### config.mk
export PLATFORM = ihp-sg13g2
export DESIGN_NAME = sram_raster_reader_flat
export DESIGN_NICKNAME = d
export VERILOG_FILES = /design/src/rtl/sram_raster_reader_if.sv /design/src/rtl/sram_raster_reader.sv /design/src/flat_wrapper.sv
export SDC_FILE = /design/constraint.sdc
export NUM_CORES = 1
export LEC_CHECK = 0
export BUFFER_PORTS_ARGS = -buffer_cell sg13g2_buf_2
export CAP_MARGIN = 5
export CORE_ASPECT_RATIO = 0.9
export CORE_MARGIN = 35
export CORE_UTILIZATION = 36
export DETAILED_ROUTE_END_ITERATION = 8
export PLACE_DENSITY = 0.55
export SLEW_MARGIN = 20
export SYNTH_ARGS = -nofsm -noshare
export SYNTH_HDL_FRONTEND = slang
export SYNTH_SLANG_ARGS = --single-unit
### constraint.sdc
create_clock -name clk -period 2.41 [get_ports clk]
set_clock_uncertainty 0.1 [all_clocks]
set_input_delay 0.241 -clock clk [delete_from_list [all_inputs] [get_ports clk]]
set_output_delay 0.241 -clock clk [all_outputs]
set_load 0.02 [all_outputs]
### src/rtl/sram_raster_reader_if.sv
// Bundle of the sram_raster_reader control, SRAM read port and pixel stream signals.
// master: the reader; slave: the SRAM plus the stream consumer and controller.
interface sram_raster_reader_if #(
  parameter int unsigned PIXEL_DEPTH = 8,
  parameter int unsigned X_MAX       = 200,
  parameter int unsigned Y_MAX       = 200
);
  localparam int unsigned AW_X = $clog2(X_MAX) + 1;
  localparam int unsigned AW_Y = $clog2(Y_MAX) + 1;

  logic                   start;
  logic [AW_X-1:0]        img_w;
  logic [AW_Y-1:0]        img_h;
  logic                   busy;
  logic                   done;
  logic [AW_X-1:0]        x_addr;
  logic [AW_Y-1:0]        y_addr;
  logic                   ren;
  logic [PIXEL_DEPTH-1:0] rdat;
  logic [PIXEL_DEPTH-1:0] pix_data;
  logic [AW_X-1:0]        pix_x;
  logic [AW_Y-1:0]        pix_y;
  logic                   pix_sof;
  logic                   pix_eol;
  logic                   pix_eof;
  logic                   pix_valid;
  logic                   pix_ready;

  modport master (
    input  start, img_w, img_h, rdat, pix_ready,
    output busy, done, x_addr, y_addr, ren,
           pix_data, pix_x, pix_y, pix_sof, pix_eol, pix_eof, pix_valid
  );

  modport slave (
    output start, img_w, img_h, rdat, pix_ready,
    input  busy, done, x_addr, y_addr, ren,
           pix_data, pix_x, pix_y, pix_sof, pix_eol, pix_eof, pix_valid
  );
endinterface

### src/rtl/sram_raster_reader.sv
// Raster-order read master for sram_image with a credit-tracked output FIFO.
// Define SRAM_READ_LAT2_EN for a registered-output SRAM (READ_LAT = 2, DEPTH = 3).
module sram_raster_reader #(
  parameter int unsigned PIXEL_DEPTH = 8,
  parameter int unsigned X_MAX       = 200,
  parameter int unsigned Y_MAX       = 200
) (
  input  logic                 clk,
  input  logic                 n_rst,
  sram_raster_reader_if.master bus
);
  localparam int unsigned AW_X = $clog2(X_MAX) + 1;
  localparam int unsigned AW_Y = $clog2(Y_MAX) + 1;
`ifdef SRAM_READ_LAT2_EN
  localparam int unsigned READ_LAT = 2;
  localparam int unsigned DEPTH    = 3;
`else
  localparam int unsigned READ_LAT = 1;
  localparam int unsigned DEPTH    = 2;
`endif
  localparam int unsigned CW = $clog2(DEPTH + 1);
  localparam int unsigned PW = $clog2(DEPTH);

  typedef struct packed {
    logic            vld;
    logic [AW_X-1:0] x;
    logic [AW_Y-1:0] y;
    logic            sof;
    logic            eol;
    logic            eof;
  } tag_t;

  typedef struct packed {
    logic [PIXEL_DEPTH-1:0] data;
    logic [AW_X-1:0]        x;
    logic [AW_Y-1:0]        y;
    logic                   sof;
    logic                   eol;
    logic                   eof;
  } pix_t;

  typedef enum logic [1:0] {StIdle, StIssue, StDrain, StFin} state_e;

  state_e          state_q, state_d;
  logic [AW_X-1:0] w_q, w_d, x_q, x_d;
  logic [AW_Y-1:0] h_q, h_d, y_q, y_d;
  tag_t            pipe_q [READ_LAT];
  pix_t            fifo_q [DEPTH];
  logic [PW-1:0]   rd_ptr_q, wr_idx;
  logic [CW-1:0]   count_q, inflight;
  logic [CW:0]     occ, wsum;
  logic [AW_X-1:0] w_clamp;
  logic [AW_Y-1:0] h_clamp;
  logic            push, pop, issue, x_last, y_last, drain_done;
  tag_t            tag_in;
  pix_t            head;

  always_comb begin
    inflight = '0;
    for (int i = 0; i < READ_LAT; i++) inflight = inflight + CW'(pipe_q[i].vld);
  end

  assign pop  = (count_q != '0) && bus.pix_ready;
  assign push = pipe_q[READ_LAT-1].vld;
  // A pop this cycle frees its slot immediately, which keeps one pixel per cycle.
  assign occ  = (CW+1)'(count_q) + (CW+1)'(inflight) - (CW+1)'(pop);

  assign issue  = (state_q == StIssue) && (occ < (CW+1)'(DEPTH));
  assign x_last = (x_q == w_q - 1'b1);
  assign y_last = (y_q == h_q - 1'b1);

  assign w_clamp = (bus.img_w > AW_X'(X_MAX)) ? AW_X'(X_MAX) : bus.img_w;
  assign h_clamp = (bus.img_h > AW_Y'(Y_MAX)) ? AW_Y'(Y_MAX) : bus.img_h;

  assign drain_done = (inflight == '0) &&
                      ((count_q == '0) || ((count_q == CW'(1)) && pop));

  always_comb begin
    state_d = state_q;
    w_d     = w_q;
    h_d     = h_q;
    x_d     = x_q;
    y_d     = y_q;
    unique case (state_q)
      StIdle: begin
        if (bus.start) begin
          w_d     = w_clamp;
          h_d     = h_clamp;
          x_d     = '0;
          y_d     = '0;
          state_d = ((w_clamp == '0) || (h_clamp == '0)) ? StFin : StIssue;
        end
      end
      StIssue: begin
        if (issue) begin
          if (x_last && y_last) begin
            state_d = StDrain;
          end else if (x_last) begin
            x_d = '0;
            y_d = y_q + 1'b1;
          end else begin
            x_d = x_q + 1'b1;
          end
        end
      end
      StDrain: if (drain_done) state_d = StFin;
      StFin:   state_d = StIdle;
      default: state_d = StIdle;
    endcase
  end

  always_comb begin
    tag_in     = '0;
    tag_in.vld = issue;
    tag_in.x   = x_q;
    tag_in.y   = y_q;
    tag_in.sof = (x_q == '0) && (y_q == '0);
    tag_in.eol = x_last;
    tag_in.eof = x_last && y_last;
  end

  always_comb begin
    wsum   = (CW+1)'(rd_ptr_q) + (CW+1)'(count_q);
    wr_idx = (wsum >= (CW+1)'(DEPTH)) ? PW'(wsum - (CW+1)'(DEPTH)) : PW'(wsum);
  end

  always_ff @(posedge clk or negedge n_rst) begin
    if (!n_rst) begin
      state_q <= StIdle;
      w_q     <= '0;
      h_q     <= '0;
      x_q     <= '0;
      y_q     <= '0;
    end else begin
      state_q <= state_d;
      w_q     <= w_d;
      h_q     <= h_d;
      x_q     <= x_d;
      y_q     <= y_d;
    end
  end

  // Coordinate and sideband travel alongside the read so they meet rdat at capture.
  always_ff @(posedge clk or negedge n_rst) begin
    if (!n_rst) begin
      for (int i = 0; i < READ_LAT; i++) pipe_q[i] <= '0;
    end else begin
      pipe_q[0] <= tag_in;
      for (int i = 1; i < READ_LAT; i++) pipe_q[i] <= pipe_q[i-1];
    end
  end

  always_ff @(posedge clk or negedge n_rst) begin
    if (!n_rst) begin
      for (int i = 0; i < DEPTH; i++) fifo_q[i] <= '0;
      rd_ptr_q <= '0;
      count_q  <= '0;
    end else begin
      if (push) begin
        fifo_q[wr_idx] <= '{data: bus.rdat, x: pipe_q[READ_LAT-1].x, y: pipe_q[READ_LAT-1].y,
                            sof: pipe_q[READ_LAT-1].sof, eol: pipe_q[READ_LAT-1].eol,
                            eof: pipe_q[READ_LAT-1].eof};
      end
      if (pop) rd_ptr_q <= (rd_ptr_q == PW'(DEPTH - 1)) ? '0 : rd_ptr_q + 1'b1;
      count_q <= count_q + CW'(push) - CW'(pop);
    end
  end

  assign head = fifo_q[rd_ptr_q];

  assign bus.busy      = (state_q != StIdle);
  assign bus.done      = (state_q == StFin);
  assign bus.ren       = issue;
  assign bus.x_addr    = x_q;
  assign bus.y_addr    = y_q;
  assign bus.pix_valid = (count_q != '0);
  assign bus.pix_data  = head.data;
  assign bus.pix_x     = head.x;
  assign bus.pix_y     = head.y;
  assign bus.pix_sof   = head.sof;
  assign bus.pix_eol   = head.eol;
  assign bus.pix_eof   = head.eof;
endmodule

### src/flat_wrapper.sv
// flat-port wrapper written by rule: the top's interface ports become plain ports
module sram_raster_reader_flat 
#(
  parameter int unsigned PIXEL_DEPTH = 8,
  parameter int unsigned X_MAX       = 200,
  parameter int unsigned Y_MAX       = 200
)
  (clk, n_rst, bus_start, bus_img_w, bus_img_h, bus_rdat, bus_pix_ready, bus_busy, bus_done, bus_x_addr, bus_y_addr, bus_ren, bus_pix_data, bus_pix_x, bus_pix_y, bus_pix_sof, bus_pix_eol, bus_pix_eof, bus_pix_valid);
  sram_raster_reader_if #(.PIXEL_DEPTH(PIXEL_DEPTH), .X_MAX(X_MAX), .Y_MAX(Y_MAX)) bus_i ();
  input  logic clk;
  input  logic n_rst;
  input wire logic [$bits(bus_i.start)-1:0] bus_start;
  input wire logic [$bits(bus_i.img_w)-1:0] bus_img_w;
  input wire logic [$bits(bus_i.img_h)-1:0] bus_img_h;
  input wire logic [$bits(bus_i.rdat)-1:0] bus_rdat;
  input wire logic [$bits(bus_i.pix_ready)-1:0] bus_pix_ready;
  output wire logic [$bits(bus_i.busy)-1:0] bus_busy;
  output wire logic [$bits(bus_i.done)-1:0] bus_done;
  output wire logic [$bits(bus_i.x_addr)-1:0] bus_x_addr;
  output wire logic [$bits(bus_i.y_addr)-1:0] bus_y_addr;
  output wire logic [$bits(bus_i.ren)-1:0] bus_ren;
  output wire logic [$bits(bus_i.pix_data)-1:0] bus_pix_data;
  output wire logic [$bits(bus_i.pix_x)-1:0] bus_pix_x;
  output wire logic [$bits(bus_i.pix_y)-1:0] bus_pix_y;
  output wire logic [$bits(bus_i.pix_sof)-1:0] bus_pix_sof;
  output wire logic [$bits(bus_i.pix_eol)-1:0] bus_pix_eol;
  output wire logic [$bits(bus_i.pix_eof)-1:0] bus_pix_eof;
  output wire logic [$bits(bus_i.pix_valid)-1:0] bus_pix_valid;
  assign bus_i.start = bus_start;
  assign bus_i.img_w = bus_img_w;
  assign bus_i.img_h = bus_img_h;
  assign bus_i.rdat = bus_rdat;
  assign bus_i.pix_ready = bus_pix_ready;
  assign bus_busy = bus_i.busy;
  assign bus_done = bus_i.done;
  assign bus_x_addr = bus_i.x_addr;
  assign bus_y_addr = bus_i.y_addr;
  assign bus_ren = bus_i.ren;
  assign bus_pix_data = bus_i.pix_data;
  assign bus_pix_x = bus_i.pix_x;
  assign bus_pix_y = bus_i.pix_y;
  assign bus_pix_sof = bus_i.pix_sof;
  assign bus_pix_eol = bus_i.pix_eol;
  assign bus_pix_eof = bus_i.pix_eof;
  assign bus_pix_valid = bus_i.pix_valid;
  sram_raster_reader #(.PIXEL_DEPTH(PIXEL_DEPTH), .X_MAX(X_MAX), .Y_MAX(Y_MAX)) u_core (.clk(clk), .n_rst(n_rst), .bus(bus_i));
endmodule
=== Yosys cells after proc, flatten, opt, wreduce, memory -nomap -nowiden ===
Cells that the tools add are included.

* Output and inout bits: 51
* Register bits: 121
* Word-level logic and storage cells: 105
* Input bits: 30

* Eq/ne operators: 12
* Muxes and demuxes: 25
* Reductions and logical operators: 23
* Bitwise logic cells: 2
* $add $sub $neg: 11
* Order comparisons: 7

{| class="wikitable"
|+ Operator list
! cell !! count
|-
| 29-bit 2-to-1 mux || 4
|-
| 9-bit 2-to-1 mux || 9
|-
| 58-bit bitwise mux || 1
|-
| 9-bit zero test || 4
|-
| 9-bit case mux with 2 select lines || 2
|-
| 29-bit demux with 1-bit select || 1
|-
| 9-bit by 1-bit adder with 9-bit output, second input constant || 2
|-
| 9-bit == test || 2
|-
| 9-bit by 8-bit > comparator with 1-bit output, second input constant || 2
|-
| 9-bit by 1-bit subtractor with 9-bit output, second input constant || 2
|-
| 2-bit 2-to-1 mux || 5
|-
| 2-bit case mux with 4 select lines || 1
|-
| 4-bit AND reduction || 2
|-
| 1-bit logical AND || 7
|-
| 2-bit zero test || 3
|-
| 2-bit by 1-bit inequality test with 1-bit output, second input constant || 3
|-
| 2-bit inequality test, second input constant || 3
|-
| 2-bit nonzero test || 3
|-
| 5-bit AND reduction || 1
|-
| 2-bit by 1-bit == test with 1-bit output, second input constant || 2
|-
| 2-bit == test, second input constant || 2
|-
| 2-bit >= comparator, second input constant || 2
|-
| 1-bit NOT with 2-bit output || 2
|-
| 1-bit by 2-bit adder with 3-bit output || 1
|-
| 12 further kinds || 14
|}

=== Logic depth before layout (Yosys ltp) ===
Gate-level depths: netlist of run 1.

* Depth in word-level cells: 9
* Mapped depth: 10
* Depth with buffers taken out: 9

=== Least setup slack after synthesis of run 1 ===
No wires, ideal clock.

* Path kind: register -> register
* Start point: register u_core.h_q[0]
* End point: register u_core.y_q[1] (netlist: u_core.bus.y_addr[1])
* Path buffers: 2
* Path slack: 0.796 ns
* Period minus slack after synthesis: 1.614 ns
* Required time: 2.191 ns
* Setup time: 0.119 ns
* Arrival time: 1.395 ns
* Cell stages (with the launch flop): 11
* Cells stage by stage: dfrbpq_1 buf_8 nor4_2 mux2_1 a22oi_1 o21ai_1 and2_1 buf_8 nor3_2 mux2_1 a21o_1

* Longest elaborated chain between the ends: 5

{| class="wikitable"
|+ Ends and longest elaborated chain
! element !! RTL line !! text
|-
| start: declaration || sram_raster_reader.sv:46 || <nowiki>logic [AW_Y-1:0] h_q, h_d, y_q, y_d;</nowiki>
|-
| start signal: assignment || sram_raster_reader.sv:131 || <nowiki>h_q <= '0;</nowiki>
|-
| start signal: assignment || sram_raster_reader.sv:137 || <nowiki>h_q <= h_d;</nowiki>
|-
| 9-bit by 1-bit subtractor with 9-bit output || sram_raster_reader.sv:70 || <nowiki>assign y_last = (y_q == h_q - 1'b1);</nowiki>
|-
| 9-bit == test || sram_raster_reader.sv:70 ||
|-
| 1-bit logical AND || sram_raster_reader.sv:96 || <nowiki>if (x_last && y_last) begin</nowiki>
|-
| 2-bit inequality test (no source line) || -- ||
|-
| 5-bit AND reduction (no source line) || -- ||
|-
| end signal: assignment || sram_raster_reader.sv:139 || <nowiki>y_q <= y_d;</nowiki>
|-
| end: declaration || sram_raster_reader.sv:46 ||
|}

Every way passes these cells.
A chain may end at the register's enable or synchronous reset.

=== Final worst setup path of run 1 ===
* Start point: input port bus_pix_ready
* End point: output port bus_ren

* Longest elaborated chain between the ends: 4

{| class="wikitable"
|+ Ends and longest elaborated chain
! element !! RTL line !! text
|-
| start: declaration || flat_wrapper.sv:16 || <nowiki>input wire logic [$bits(bus_i.pix_ready)-1:0] bus_pix_ready;</nowiki>
|-
| 1-bit logical AND || sram_raster_reader.sv:63 || <nowiki>assign pop = (count_q != '0) && bus.pix_ready;</nowiki>
|-
| 3-bit by 1-bit subtractor with 3-bit output || sram_raster_reader.sv:66 || <nowiki>assign occ = (CW+1)'(count_q) + (CW+1)'(inflight) - (CW+1)'(pop);</nowiki>
|-
| 3-bit by 2-bit less-than comparator with 1-bit output || sram_raster_reader.sv:68 || <nowiki>assign issue = (state_q == StIssue) && (occ < (CW+1)'(DEPTH));</nowiki>
|-
| 1-bit logical AND || sram_raster_reader.sv:68 ||
|-
| end: declaration || flat_wrapper.sv:21 || <nowiki>output wire logic [$bits(bus_i.ren)-1:0] bus_ren;</nowiki>
|}

Every way passes these cells.

==> load_flow_metrics.sql, run 1 <==
INSERT INTO impl_metrics (metric_group, metric, value, unit) VALUES
('outcome', 'status', 'finished with violations', ''),
('outcome', 'violations', 'fanout limit', ''),
('sta', 'worst_hold_check_slack', '0.0258', 'ns'),
('route', 'firstDrtPassIters', '4', ''),
('finish', 'fill_cells', '1660', ''),
('sta', 'period_needed', '1.92', 'ns'),
('route', 'wire_per_inst', '31.0', 'um'),
('logic_synthesis', 'synth_cell_type_count', '36', ''),
('floorplan', 'floorplan.io_pins', '81', ''),
('critical_path', 'critical_path.endpoint_type', 'output port', ''),
('clock_tree', 'h-tree-depth', '5', ''),
('placed_design', 'detailed_place.area', '11100', 'sq um'),
('placed_design', 'detailed_place_hpwl', '16300', 'um'),
('finish', 'final_cell_count_no_fill', '692', ''),
('grt', 'grt_start_max_net_pins', '17', ''),
('clock_tree', 'root_buffer', 'buf_8', ''),
('finish', 'finalNetCount', '715', ''),
('critical_path', 'critical_path.max_fanout', '8', ''),
('logic_synthesis', 'synth-seq-cells', '119', ''),
('logic_synthesis', 'synth_seq_area_share', '55.3', '%'),
('power_and_ir_drop', 'vdd_drop_max', '0.00738', 'V'),
('logic_synthesis', 'synthesis.area_per_instance', '19.7', 'sq um'),
('route', 'via_per_inst', '6.17', ''),
('floorplan', 'chipHeight', '232', 'um'),
('floorplan', 'die_area', '58200', 'sq um'),
('sta', 'achievable-frequency', '0.521', 'GHz'),
('clock_tree', 'clk_transition_reported_paths', '0.02', 'ns'),
('sta', 'max_fanout_violation_count', '1', ''),
('clock_tree', 'cts.sink_count', '119', ''),
('critical_path', 'worst-setup-path-type', 'in -> out', ''),
('logic_synthesis', 'synthesized_area', '10500', 'sq um'),
('power_and_ir_drop', 'power.density_cell_area', '676', 'nW/um^2'),
('logic_synthesis', 'postSynth.topFlopCell', 'dfrbpq_1', ''),
('grt', 'antenna_violations_before_repair', '0', ''),
('route', 'initialDrtViolationCount', '183', ''),
('floorplan', 'die_width', '250', 'um'),
('grt', 'globalRoute.totalOverflow', '0', ''),
('floorplan', 'num_tap_cells', '0', ''),
('logic_synthesis', 'yosys_warnings', '1', ''),
('grt', 'globalRouteTotalUtil', '4.89', '%'),
('finish', 'synthToLayoutAreaGrowth', '24.7', '%'),
('clock_tree', 'ctsResizeCount', '0', ''),
('sta', 'tightestPinTransition', '0.376', 'ns'),
('finish', 'layout-drive-gt1-share', '20.1', '%'),
('logic_synthesis', 'synth_fp_nets', '565', ''),
('finish', 'fin_area', '13100', 'sq um'),
('power_and_ir_drop', 'leakage', '1.06', 'uW'),
('grt', 'grt_pass1_wl', '32600', 'um'),
('route', 'drt-total-wl', '21400', 'um'),
('placed_design', 'io_buf_count', '80', ''),
('placed_design', 'dp.cells', '607', ''),
('sta', 'slew_headroom', '85.0', '%'),
('sta', 'report.final.slew_viol_count', '0', ''),
('power_and_ir_drop', 'design_power_total', '8880', 'uW'),
('critical_path', 'cp_data_arrival_time', '1.58', 'ns'),
('route', 'ant_nets', '0', ''),
('floorplan', 'num_rows', '42', ''),
('clock_tree', 'clk_latency', '0.36', 'ns'),
('min_path', 'min-delay-path-class', 'in -> reg', ''),
('grt', 'via_count_of_the_first_global_routing_pass', '4590', ''),
('sta', 'timing.final.hold_violations', '0', ''),
('clock_tree', 'tritoncts_clock_tree', 'built', ''),
('route', 'remaining_drc_errors', '0', ''),
('finish', 'antenna_cells_inserted', '0', ''),
('critical_path', 'cp-start-kind', 'primary input', ''),
('critical_path', 'worstPathRequired', '2.07', 'ns'),
('run', 'number_of_violations_of_the_max_capacitance_limit', '0', ''),
('route', 'total_number_of_vias', '4272', ''),
('floorplan', 'initial_core_utilization', '36.9', '%'),
('clock_tree', 'cts_made_buffers', '49', ''),
('sta', 'number_of_setup_violations_in_the_final_report', '0', ''),
('sta', 'totalNegativeSetupSlack', '0', 'ns'),
('sta', 'period_share', '79.6', '%'),
('clock_tree', 'cts.path.max_buffers', '3', ''),
('placed_design', 'gpl.final_weighted_congestion', '0.525', ''),
('logic_synthesis', 'synthCells', '535', ''),
('floorplan', 'core_region_area', '28600', 'sq um'),
('sta', 'rsz0062_at_grt', 'false', '');
==> stage by stage <==
| stage | util [%] | setup WS (ns) |
|---|---|---|
| after floorplan | - | 0.796 |
| after global placement | 39.0 | 0.620 |
| after detailed placement | 39.0 | 0.619 |
| after CTS | 45.9 | 0.501 |
| after global routing | 46.0 | 0.384 |
| final | 46.0 | 0.492 |
==> cells in the mapped netlist (all sizes together), types with 9 or more instances <==
cell	instances	area (sq um)
a22oi	17	184
nor2	15	116
buf	51	432
nand3	17	154
nand2	32	236
a21oi	16	151
nor4	10	131
and2	9	81.6
nand2b	10	96.2
o21ai	25	227
mux2	94	1710
nor3	24	232
inv	30	169
a21o	10	127
dfrbpq	119	5830
nand4	9	98.0
==> report_power, final <==
group | switching [uW] | internal [uW] | total [uW]
Clock | 772 | 1970 | 2750
Sequential | 324 | 3490 | 3810
Combinational | 1160 | 1170 | 2330
Total | 2260 | 6630 | 8880
==> final timing paths <==
path,startpoint,slack (ns),endpoint,cells after the start
max in group asynchronous,n_rst,1.03,u_core.fifo_q[53]$_DFFE_PN0P_,5
hold / removal,bus_img_w[8],0.03,u_core.w_q[7]$_DFFE_PN0P_,3
min in group asynchronous,n_rst,0.39,u_core.w_q[4]$_DFFE_PN0P_,2
setup / recovery,bus_pix_ready,0.49,bus_ren,7
setup reg to reg,u_core.bus.x_addr[3]$_DFFE_PN0P_,0.62,u_core.bus.y_addr[4]$_DFFE_PN0P_,7
hold reg to reg,u_core.bus.y_addr[5]$_DFFE_PN0P_,0.15,u_core.pipe_q[8]$_DFF_PN0_,0
==> sequential cells by signal, summed over array words and instances (netlist names), 2 cells and up <==
name and flops:
u_core.fifo_q 58, u_core.pipe_q 21, u_core.h_q 8, u_core.w_q 8, u_core.bus.y_addr 9, u_core.count_q 2, u_core.state_q 2, u_core.bus.x_addr 9
==> worst max-delay path: stages <==
cell and delay (ns):
dlygate4sd3_1 0.36, buf_2 0.10, nor2b_1 0.11, nor2_1 0.10, o21ai_1 0.25, inv_1 0.25, buf_2 0.16
==> layer usage <==
metal	share of wire, %	up-vias	wire length, um	global-route usage [%]
Metal3	49	32	10500	8.91
Metal2	50	1984	10800	10.8
Metal4	0.53	0	113	0
Metal5	0	-	0	0
Metal1	-	2256	-	-
==> repair_timing <==
| action | CTS | global route |
|---|---|---|
| hold buffers | 26 | 1 |
| endpoints found under the hold margin | 32 | 1 |
| setup buffers | 0 | 0 |
==> final cells by class <==
| type | count | area (sq um) | share of cell area [%] |
|---|---|---|---|
| Multi-Input combinational cell | 335 | 4110 | 31.3 |
| Sequential cell | 119 | 5830 | 44.4 |
| Inverter | 30 | 169 | 1.28 |
| Clock inverter | 9 | 49.0 | 0.373 |
| Clock buffer | 49 | 1500 | 11.4 |
| Timing Repair Buffer | 150 | 1480 | 11.3 |
==> cell families (layout without fill, tap and decap cells) <==
logic type,Yosys count,count (layout),share of synthesized area (%)
mux,94,94,16.2
buf+inv,81,238,5.70
flops,119,119,55.3
xor+xnor,13,13,1.79
simple gates,159,159,14.3
compound gates,69,69,6.67
==> cell usage in the layout (no fill, tap or decap), types with 8 or more instances in the layout <==
cell type and instances:
buf_1 43, nand2b_1 9, mux2_1 94, nand2_1 31, dfrbpq_1 119, or2_1 8
a22oi_1 17, a21o_1 10, buf_16 16, nor2_1 13, nand3_1 17, nor4_1 8
nor3_1 22, nand3b_1 8, a21oi_1 15, dlygate4sd3_1 27, nor2b_1 8, and2_1 9
buf_8 33, o21ai_1 25, inv_1 38, nand4_1 9, buf_2 80
Power figures use the tool's default switching activity.
==> run 2, diff against run 1 <==
==> constraint.sdc (replaced) <==
create_clock -name clk -period 1.9 [get_ports clk]
set_clock_uncertainty 0.1 [all_clocks]
set_input_delay 0.19 -clock clk [delete_from_list [all_inputs] [get_ports clk]]
set_output_delay 0.19 -clock clk [all_outputs]
set_load 0.02 [all_outputs]
==> load_flow_metrics.sql, run 2 (synthesis gave the netlist of run 1 again) <==
INSERT INTO impl_metrics (metric_group, metric, value, unit) VALUES
('floorplan', 'floorplan.io_pins', '81', ''),
('min_path', 'min-delay-path-class', 'in -> reg', ''),
('sta', 'slew_headroom', '85.5', '%'),
('clock_tree', 'root_buffer', 'buf_8', ''),
('finish', 'layout_commonest_cell', 'dfrbpq_1', ''),
('critical_path', 'timing.critical_path.slowest_stage_cell', 'dlygate4sd3_1', ''),
('floorplan', 'die_width', '250', 'um'),
('grt', 'globalRouteTotalUtil', '4.96', '%'),
('finish', 'antenna_cells_inserted', '0', ''),
('grt', 'globalRoute.totalOverflow', '0', ''),
('critical_path', 'timing.critical_path.cells', 'dlygate4sd3_1, buf_2, nor2b_1, nor2_1, o21ai_1, buf_2, inv_1, buf_1, buf_2', ''),
('clock_tree', 'tritoncts_clock_tree', 'built', ''),
('critical_path', 'crit_family', 'buffers and inverters', ''),
('power_and_ir_drop', 'vdd_drop_max', '0.00747', 'V'),
('route', 'via_per_inst', '6.13', ''),
('grt', 'via_count_of_the_first_global_routing_pass', '4708', ''),
('placed_design', 'detailed_place_hpwl', '16600', 'um'),
('sta', 'report.final.slew_viol_count', '0', ''),
('finish', 'synthToLayoutAreaGrowth', '26.4', '%'),
('power_and_ir_drop', 'cellInternalPower', '8470', 'uW'),
('sta', 'period_needed', '1.76', 'ns'),
('sta', 'tightestPinTransition', '0.363', 'ns'),
('placed_design', 'dp.cells', '617', ''),
('finish', 'final_cell_count_no_fill', '709', ''),
('run', 'number_of_violations_of_the_max_capacitance_limit', '0', ''),
('floorplan', 'die_area', '58200', 'sq um'),
('route', 'drt-total-wl', '21900', 'um'),
('critical_path', 'cp-start-kind', 'primary input', ''),
('power_and_ir_drop', 'power.density_cell_area', '854', 'nW/um^2'),
('sta', 'totalNegativeSetupSlack', '0', 'ns'),
('power_and_ir_drop', 'clockPowerShare', '30.7', '%'),
('finish', 'fill_cells', '1608', ''),
('power_and_ir_drop', 'leakage', '1.06', 'uW'),
('placed_design', 'io_buf_count', '80', ''),
('finish', 'largest_register_ffs', '58', ''),
('clock_tree', 'clk_transition_reported_paths', '0.02', 'ns'),
('power_and_ir_drop', 'power.combinational.fraction', '26.7', '%'),
('critical_path', 'crit_path_max_incr_delay', '0.34', 'ns'),
('critical_path', 'critical_path.max_fanout', '7', ''),
('outcome', 'status', 'finished with violations', ''),
('floorplan', 'chipHeight', '232', 'um'),
('critical_path', 'critical_path.endpoint_type', 'output port', ''),
('finish', 'reg_top3', 'u_core.fifo_q x58, u_core.pipe_q x21', ''),
('sta', 'max_fanout_violation_count', '1', ''),
('sta', 'achievable-frequency', '0.569', 'GHz'),
('critical_path', 'crit_buf_inv', '6', ''),
('clock_tree', 'h-tree-depth', '5', ''),
('floorplan', 'num_tap_cells', '0', ''),
('route', 'wire_per_inst', '30.9', 'um'),
('critical_path', 'worstPathRequired', '1.61', 'ns'),
('critical_path', 'critical-path-top-cell-by-count', 'buf_2', ''),
('clock_tree', 'clk_latency', '0.37', 'ns'),
('grt', 'grt_start_max_net_pins', '17', ''),
('critical_path', 'worst-setup-path-type', 'in -> out', ''),
('sta', 'rsz0062_at_grt', 'false', ''),
('grt', 'grt_pass1_wl', '32900', 'um'),
('sta', 'number_of_setup_violations_in_the_final_report', '0', ''),
('finish', 'commonest_cells_after_routing_fill_and_taps_aside', 'dfrbpq_1, mux2_1, buf_2', ''),
('route', 'remaining_drc_errors', '0', ''),
('floorplan', 'core_region_area', '28600', 'sq um'),
('placed_design', 'gpl.final_weighted_congestion', '0.523', ''),
('power_and_ir_drop', 'switching_power', '2900', 'uW'),
('sta', 'worst_hold_check_slack', '0.0322', 'ns'),
('route', 'initialDrtViolationCount', '197', ''),
('power_and_ir_drop', 'power_frac_seq', '42.6', '%'),
('critical_path', 'cp_data_arrival_time', '1.47', 'ns'),
('finish', 'finalNetCount', '732', ''),
('outcome', 'violations', 'fanout limit', ''),
('sta', 'period_share', '92.5', '%'),
('finish', 'layout-drive-gt1-share', '20.3', '%'),
('finish', 'layout.core_utilization', '46.6', '%'),
('clock_tree', 'cts.path.max_buffers', '3', ''),
('route', 'total_number_of_vias', '4349', ''),
('finish', 'registers.top_by_ff_count', 'u_core.fifo_q', ''),
('route', 'firstDrtPassIters', '4', ''),
('power_and_ir_drop', 'switching_share', '25.5', '%'),
('floorplan', 'num_rows', '42', ''),
('sta', 'timing.final.hold_violations', '0', ''),
('grt', 'antenna_violations_before_repair', '0', ''),
('clock_tree', 'cts.sink_count', '119', ''),
('route', 'ant_nets', '0', ''),
('floorplan', 'initial_core_utilization', '36.9', '%'),
('clock_tree', 'cts_made_buffers', '49', '');
==> run 2: cell types whose count changed in the layout (fill, tap and decap cells not counted) <==
cell,change
dlygate4sd3_1,+4
buf_8,+1
buf_1,+8
buf_2,+4
==> run 2: power groups by stage <==
| stage | sequential, uW | combinational (uW) | clock [uW] |
|---|---|---|---|
| detailed placement | 4870 | 3000 | 0 |
| global placement | 4840 | 2970 | 0 |
| CTS | 4850 | 3070 | 3530 |
| finish | 4850 | 3040 | 3490 |
| floorplan | 4660 | 2320 | 0 |
| global route | 4930 | 3330 | 3660 |
==> run 2: worst min-delay path, stage by stage <==
cell and delay, ns:
buf_2 0.06, nor3_1 0.09, a22oi_1 0.09, inv_1 0.03
==> run 2: path summary, 6_finish.rpt <==
path,depth (start not counted),end,slack (ns),startpoint
hold reg to reg,0,u_core.pipe_q[3]$_DFF_PN0_,0.20,u_core.bus.y_addr[0]$_DFFE_PN0P_
hold / removal,4,u_core.w_q[2]$_DFFE_PN0P_,0.03,bus_img_w[8]
min in group asynchronous,2,u_core.w_q[4]$_DFFE_PN0P_,0.33,n_rst
setup reg to reg,9,u_core.bus.y_addr[2]$_DFFE_PN0P_,0.15,u_core.bus.x_addr[3]$_DFFE_PN0P_
max in group asynchronous,5,u_core.pipe_q[6]$_DFF_PN0_,0.78,n_rst
setup / recovery,9,bus_ren,0.14,bus_pix_ready
==> run 2: timing repair <==
item	CTS	global route
setup endpoints to repair	0	1
gates resized for setup	0	0
setup buffers	0	3
hold endpoints to repair	35	0
hold buffers	31	0
==> run 2: layout make-up <==
cell class,instances,area (sq um),share of cell area (%)
clock buffer,49,1500,11.3
clock inverter,9,49.0,0.368
inverter,30,169,1.27
multi-input combinational,335,4110,30.8
sequential,119,5830,43.8
timing repair buffer,167,1660,12.5
==> run 2: through the flow <==
| stage | total power, uW | area (sq um) | setup slack, ns |
|---|---|---|---|
| 2_1_floorplan | 6980 | 10500 | 0.286 |
| 3_3_place_gp | 7810 | 11200 | 0.178 |
| 3_5_place_dp | 7880 | 11200 | 0.145 |
| 4_1_cts | 11500 | 13300 | 0.0342 |
| 5_1_grt | 11900 | 13300 | 0.00316 |
| 6_report | 11400 | 13300 | 0.142 |
==> run 2: routing by layer <==
layer	vias to the layer above	wire, um	track usage, %	share of wire, %
Metal3	39	10800	8.97	49
Metal2	2018	10800	11.0	49
Metal1	2292	-	-	-
Metal5	-	0	0	0
Metal4	0	273	0.0511	1.2
==> run 3, diff against run 2 <==
--- a/config.mk
+++ b/config.mk
@@ -9,9 +9,10 @@
 export CAP_MARGIN = 5
 export CORE_ASPECT_RATIO = 0.9
 export CORE_MARGIN = 35
-export CORE_UTILIZATION = 36
+export CORE_UTILIZATION = 57
 export DETAILED_ROUTE_END_ITERATION = 8
-export PLACE_DENSITY = 0.55
+export PLACE_DENSITY = 0.81
+export SKIP_LAST_GASP = 1
 export SLEW_MARGIN = 20
 export SYNTH_ARGS = -nofsm -noshare
 export SYNTH_HDL_FRONTEND = slang
==> load_flow_metrics.sql, run 3 (synthesis gave the netlist of run 1 again) <==
INSERT INTO impl_metrics (metric_group, metric, value, unit) VALUES
('outcome', 'status', 'finished with violations', ''),
('outcome', 'violations', 'fanout limit', ''),
('placed_design', 'detailed_place_hpwl', '15600', 'um'),
('grt', 'antenna_violations_before_repair', '0', ''),
('sta', 'max_fanout_violation_count', '1', ''),
('floorplan', 'die_width', '213', 'um'),
('sta', 'postLayoutSetupSlackWorst', '0.147', 'ns'),
('critical_path', 'crit_buf_inv', '0', ''),
('run', 'number_of_violations_of_the_max_capacitance_limit', '0', ''),
('critical_path', 'timing.critical_path.cells', 'nor4_2, mux2_1, a22oi_1, o21ai_1, and2_1, nor3_2, mux2_1, a21o_1', ''),
('sta', 'period_share', '92.3', '%'),
('sta', 'number_of_setup_violations_in_the_final_report', '0', ''),
('clock_tree', 'clk_transition_reported_paths', '0.02', 'ns'),
('critical_path', 'crit_family', 'simple AND/OR/NAND/NOR gates', ''),
('finish', 'layout-drive-gt1-share', '20.1', '%'),
('route', 'drt-total-wl', '22200', 'um'),
('clock_tree', 'tritoncts_clock_tree', 'built', ''),
('floorplan', 'chipHeight', '199', 'um'),
('finish', 'registers.top_by_ff_count', 'u_core.fifo_q', ''),
('floorplan', 'num_tap_cells', '0', ''),
('critical_path', 'cp-start-kind', 'flip-flop', ''),
('finish', 'largest_register_ffs', '58', ''),
('critical_path', 'cp_data_arrival_time', '1.89', 'ns'),
('floorplan', 'num_rows', '33', ''),
('critical_path', 'worstPathRequired', '2.04', 'ns'),
('route', 'total_number_of_vias', '4565', ''),
('floorplan', 'floorplan.io_pins', '81', ''),
('sta', 'slew_headroom', '85.1', '%'),
('route', 'via_per_inst', '6.51', ''),
('critical_path', 'critical_path.max_fanout', '6', ''),
('finish', 'reg_top3', 'u_core.fifo_q x58, u_core.pipe_q x21', ''),
('floorplan', 'die_area', '42500', 'sq um'),
('clock_tree', 'clk_latency', '0.36', 'ns'),
('grt', 'globalRoute.totalOverflow', '0', ''),
('sta', 'tightestPinTransition', '0.373', 'ns'),
('critical_path', 'critical-path-top-cell-by-count', 'mux2_1', ''),
('clock_tree', 'root_buffer', 'buf_8', ''),
('placed_design', 'place_worst_setup_slack', '0.170', 'ns'),
('sta', 'totalNegativeSetupSlack', '0', 'ns'),
('sta', 'period_needed', '1.75', 'ns'),
('clock_tree', 'cts.path.max_buffers', '3', ''),
('sta', 'achievable-frequency', '0.571', 'GHz'),
('critical_path', 'crit_path_max_incr_delay', '0.31', 'ns'),
('placed_design', 'gpl.final_weighted_congestion', '0.519', ''),
('route', 'ant_nets', '0', ''),
('grt', 'globalRouteTotalUtil', '6.92', '%'),
('grt', 'grt_start_max_net_pins', '17', ''),
('finish', 'commonest_cells_after_routing_fill_and_taps_aside', 'dfrbpq_1, mux2_1, buf_2', ''),
('power_and_ir_drop', 'power.density_cell_area', '859', 'nW/um^2'),
('route', 'wire_per_inst', '31.7', 'um'),
('finish', 'finalNetCount', '724', ''),
('finish', 'antenna_cells_inserted', '0', ''),
('clock_tree', 'cts_made_buffers', '49', ''),
('critical_path', 'worst-setup-path-type', 'reg -> reg', ''),
('finish', 'synthToLayoutAreaGrowth', '25.4', '%'),
('min_path', 'min-delay-path-class', 'in -> reg', ''),
('sta', 'rsz0062_at_grt', 'false', ''),
('finish', 'layout_commonest_cell', 'dfrbpq_1', ''),
('grt', 'grt_pass1_wl', '34000', 'um'),
('clock_tree', 'cts.sink_count', '119', ''),
('clock_tree', 'h-tree-depth', '5', ''),
('critical_path', 'critical_path.endpoint_type', 'flip-flop', ''),
('route', 'firstDrtPassIters', '4', ''),
('critical_path', 'timing.critical_path.slowest_stage_cell', 'nor4_2', ''),
('route', 'initialDrtViolationCount', '238', ''),
('sta', 'report.final.slew_viol_count', '0', ''),
('floorplan', 'initial_core_utilization', '59.1', '%'),
('route', 'remaining_drc_errors', '0', ''),
('power_and_ir_drop', 'leakage', '0.416', 'uW'),
('placed_design', 'io_buf_count', '80', ''),
('power_and_ir_drop', 'vdd_drop_max', '0.00896', 'V'),
('floorplan', 'core_region_area', '17800', 'sq um'),
('sta', 'timing.final.hold_violations', '0', ''),
('grt', 'via_count_of_the_first_global_routing_pass', '4754', '');
run 3: path summary, 6_finish.rpt:
| kind | startpoint | cells past startpoint | slack [ns] | end |
|---|---|---|---|---|
| hold / removal | bus_start | 5 | 0.02 | u_core.state_q[1]$_DFFE_PN0P_ |
| setup / recovery | u_core.h_q[1]$_DFFE_PN0P_ | 8 | 0.15 | u_core.bus.y_addr[1]$_DFFE_PN0P_ |
| setup reg to reg | u_core.h_q[1]$_DFFE_PN0P_ | 8 | 0.15 | u_core.bus.y_addr[1]$_DFFE_PN0P_ |
| hold reg to reg | u_core.bus.x_addr[3]$_DFFE_PN0P_ | 0 | 0.18 | u_core.pipe_q[15]$_DFF_PN0_ |
| min in group asynchronous | n_rst | 2 | 0.35 | u_core.push$_DFF_PN0_ |
| max in group asynchronous | n_rst | 4 | 0.80 | u_core.w_q[2]$_DFFE_PN0P_ |
run 3: where the power goes:
group / internal [uW] / switching, uW
combinational: 1500 / 1510
clock: 2500 / 976
sequential: 4420 / 442
total: 8430 / 2930
run 3: final cells by class:
class / instances / area (sq um)
repair buffers: 159 / 1550
flip-flops and latches: 119 / 5830
clock buffers: 49 / 1500
clock inverters: 9 / 49.0
multi-input cells: 335 / 4110
fillers: 677 / 4620
inverters: 30 / 169
run 3: per-layer routing:
layer | global-route usage (%) | vias up | share of wire [%] | wire, um
Metal1 | - | 2277 | - | -
Metal4 | 0.0718 | 0 | 3.2 | 719
Metal3 | 10.7 | 140 | 44 | 9700
Metal5 | 0 | - | 0 | 0
Metal2 | 17.6 | 2148 | 53 | 11800
run 3: through the flow:
step	hold WS [ns]	util, %	power (uW)	cells	cell area, sq um
finish	0.0211	74.1	11400	701	13200
global route	0.0282	74.1	11800	701	13200
CTS	0.00233	74.0	11400	699	13200
detailed placement	0.173	62.7	7790	613	11200
global placement	0.174	62.7	7680	613	11200
floorplan	0.0986	-	6980	535	10500
run 3: timing repair:
action / 4_1_cts / 5_1_grt
resized for setup: 0 / 2
hold endpoints to repair: 35 / 0
hold buffers: 28 / 0
setup buffers: 0 / 2
setup endpoints to repair: 0 / 8
run 3: worst min-delay path, cell delays in order:
cell     delay [ns]
buf_2          0.05
inv_1          0.05
a21oi_1        0.05
nor3_1         0.04
a21oi_1        0.04
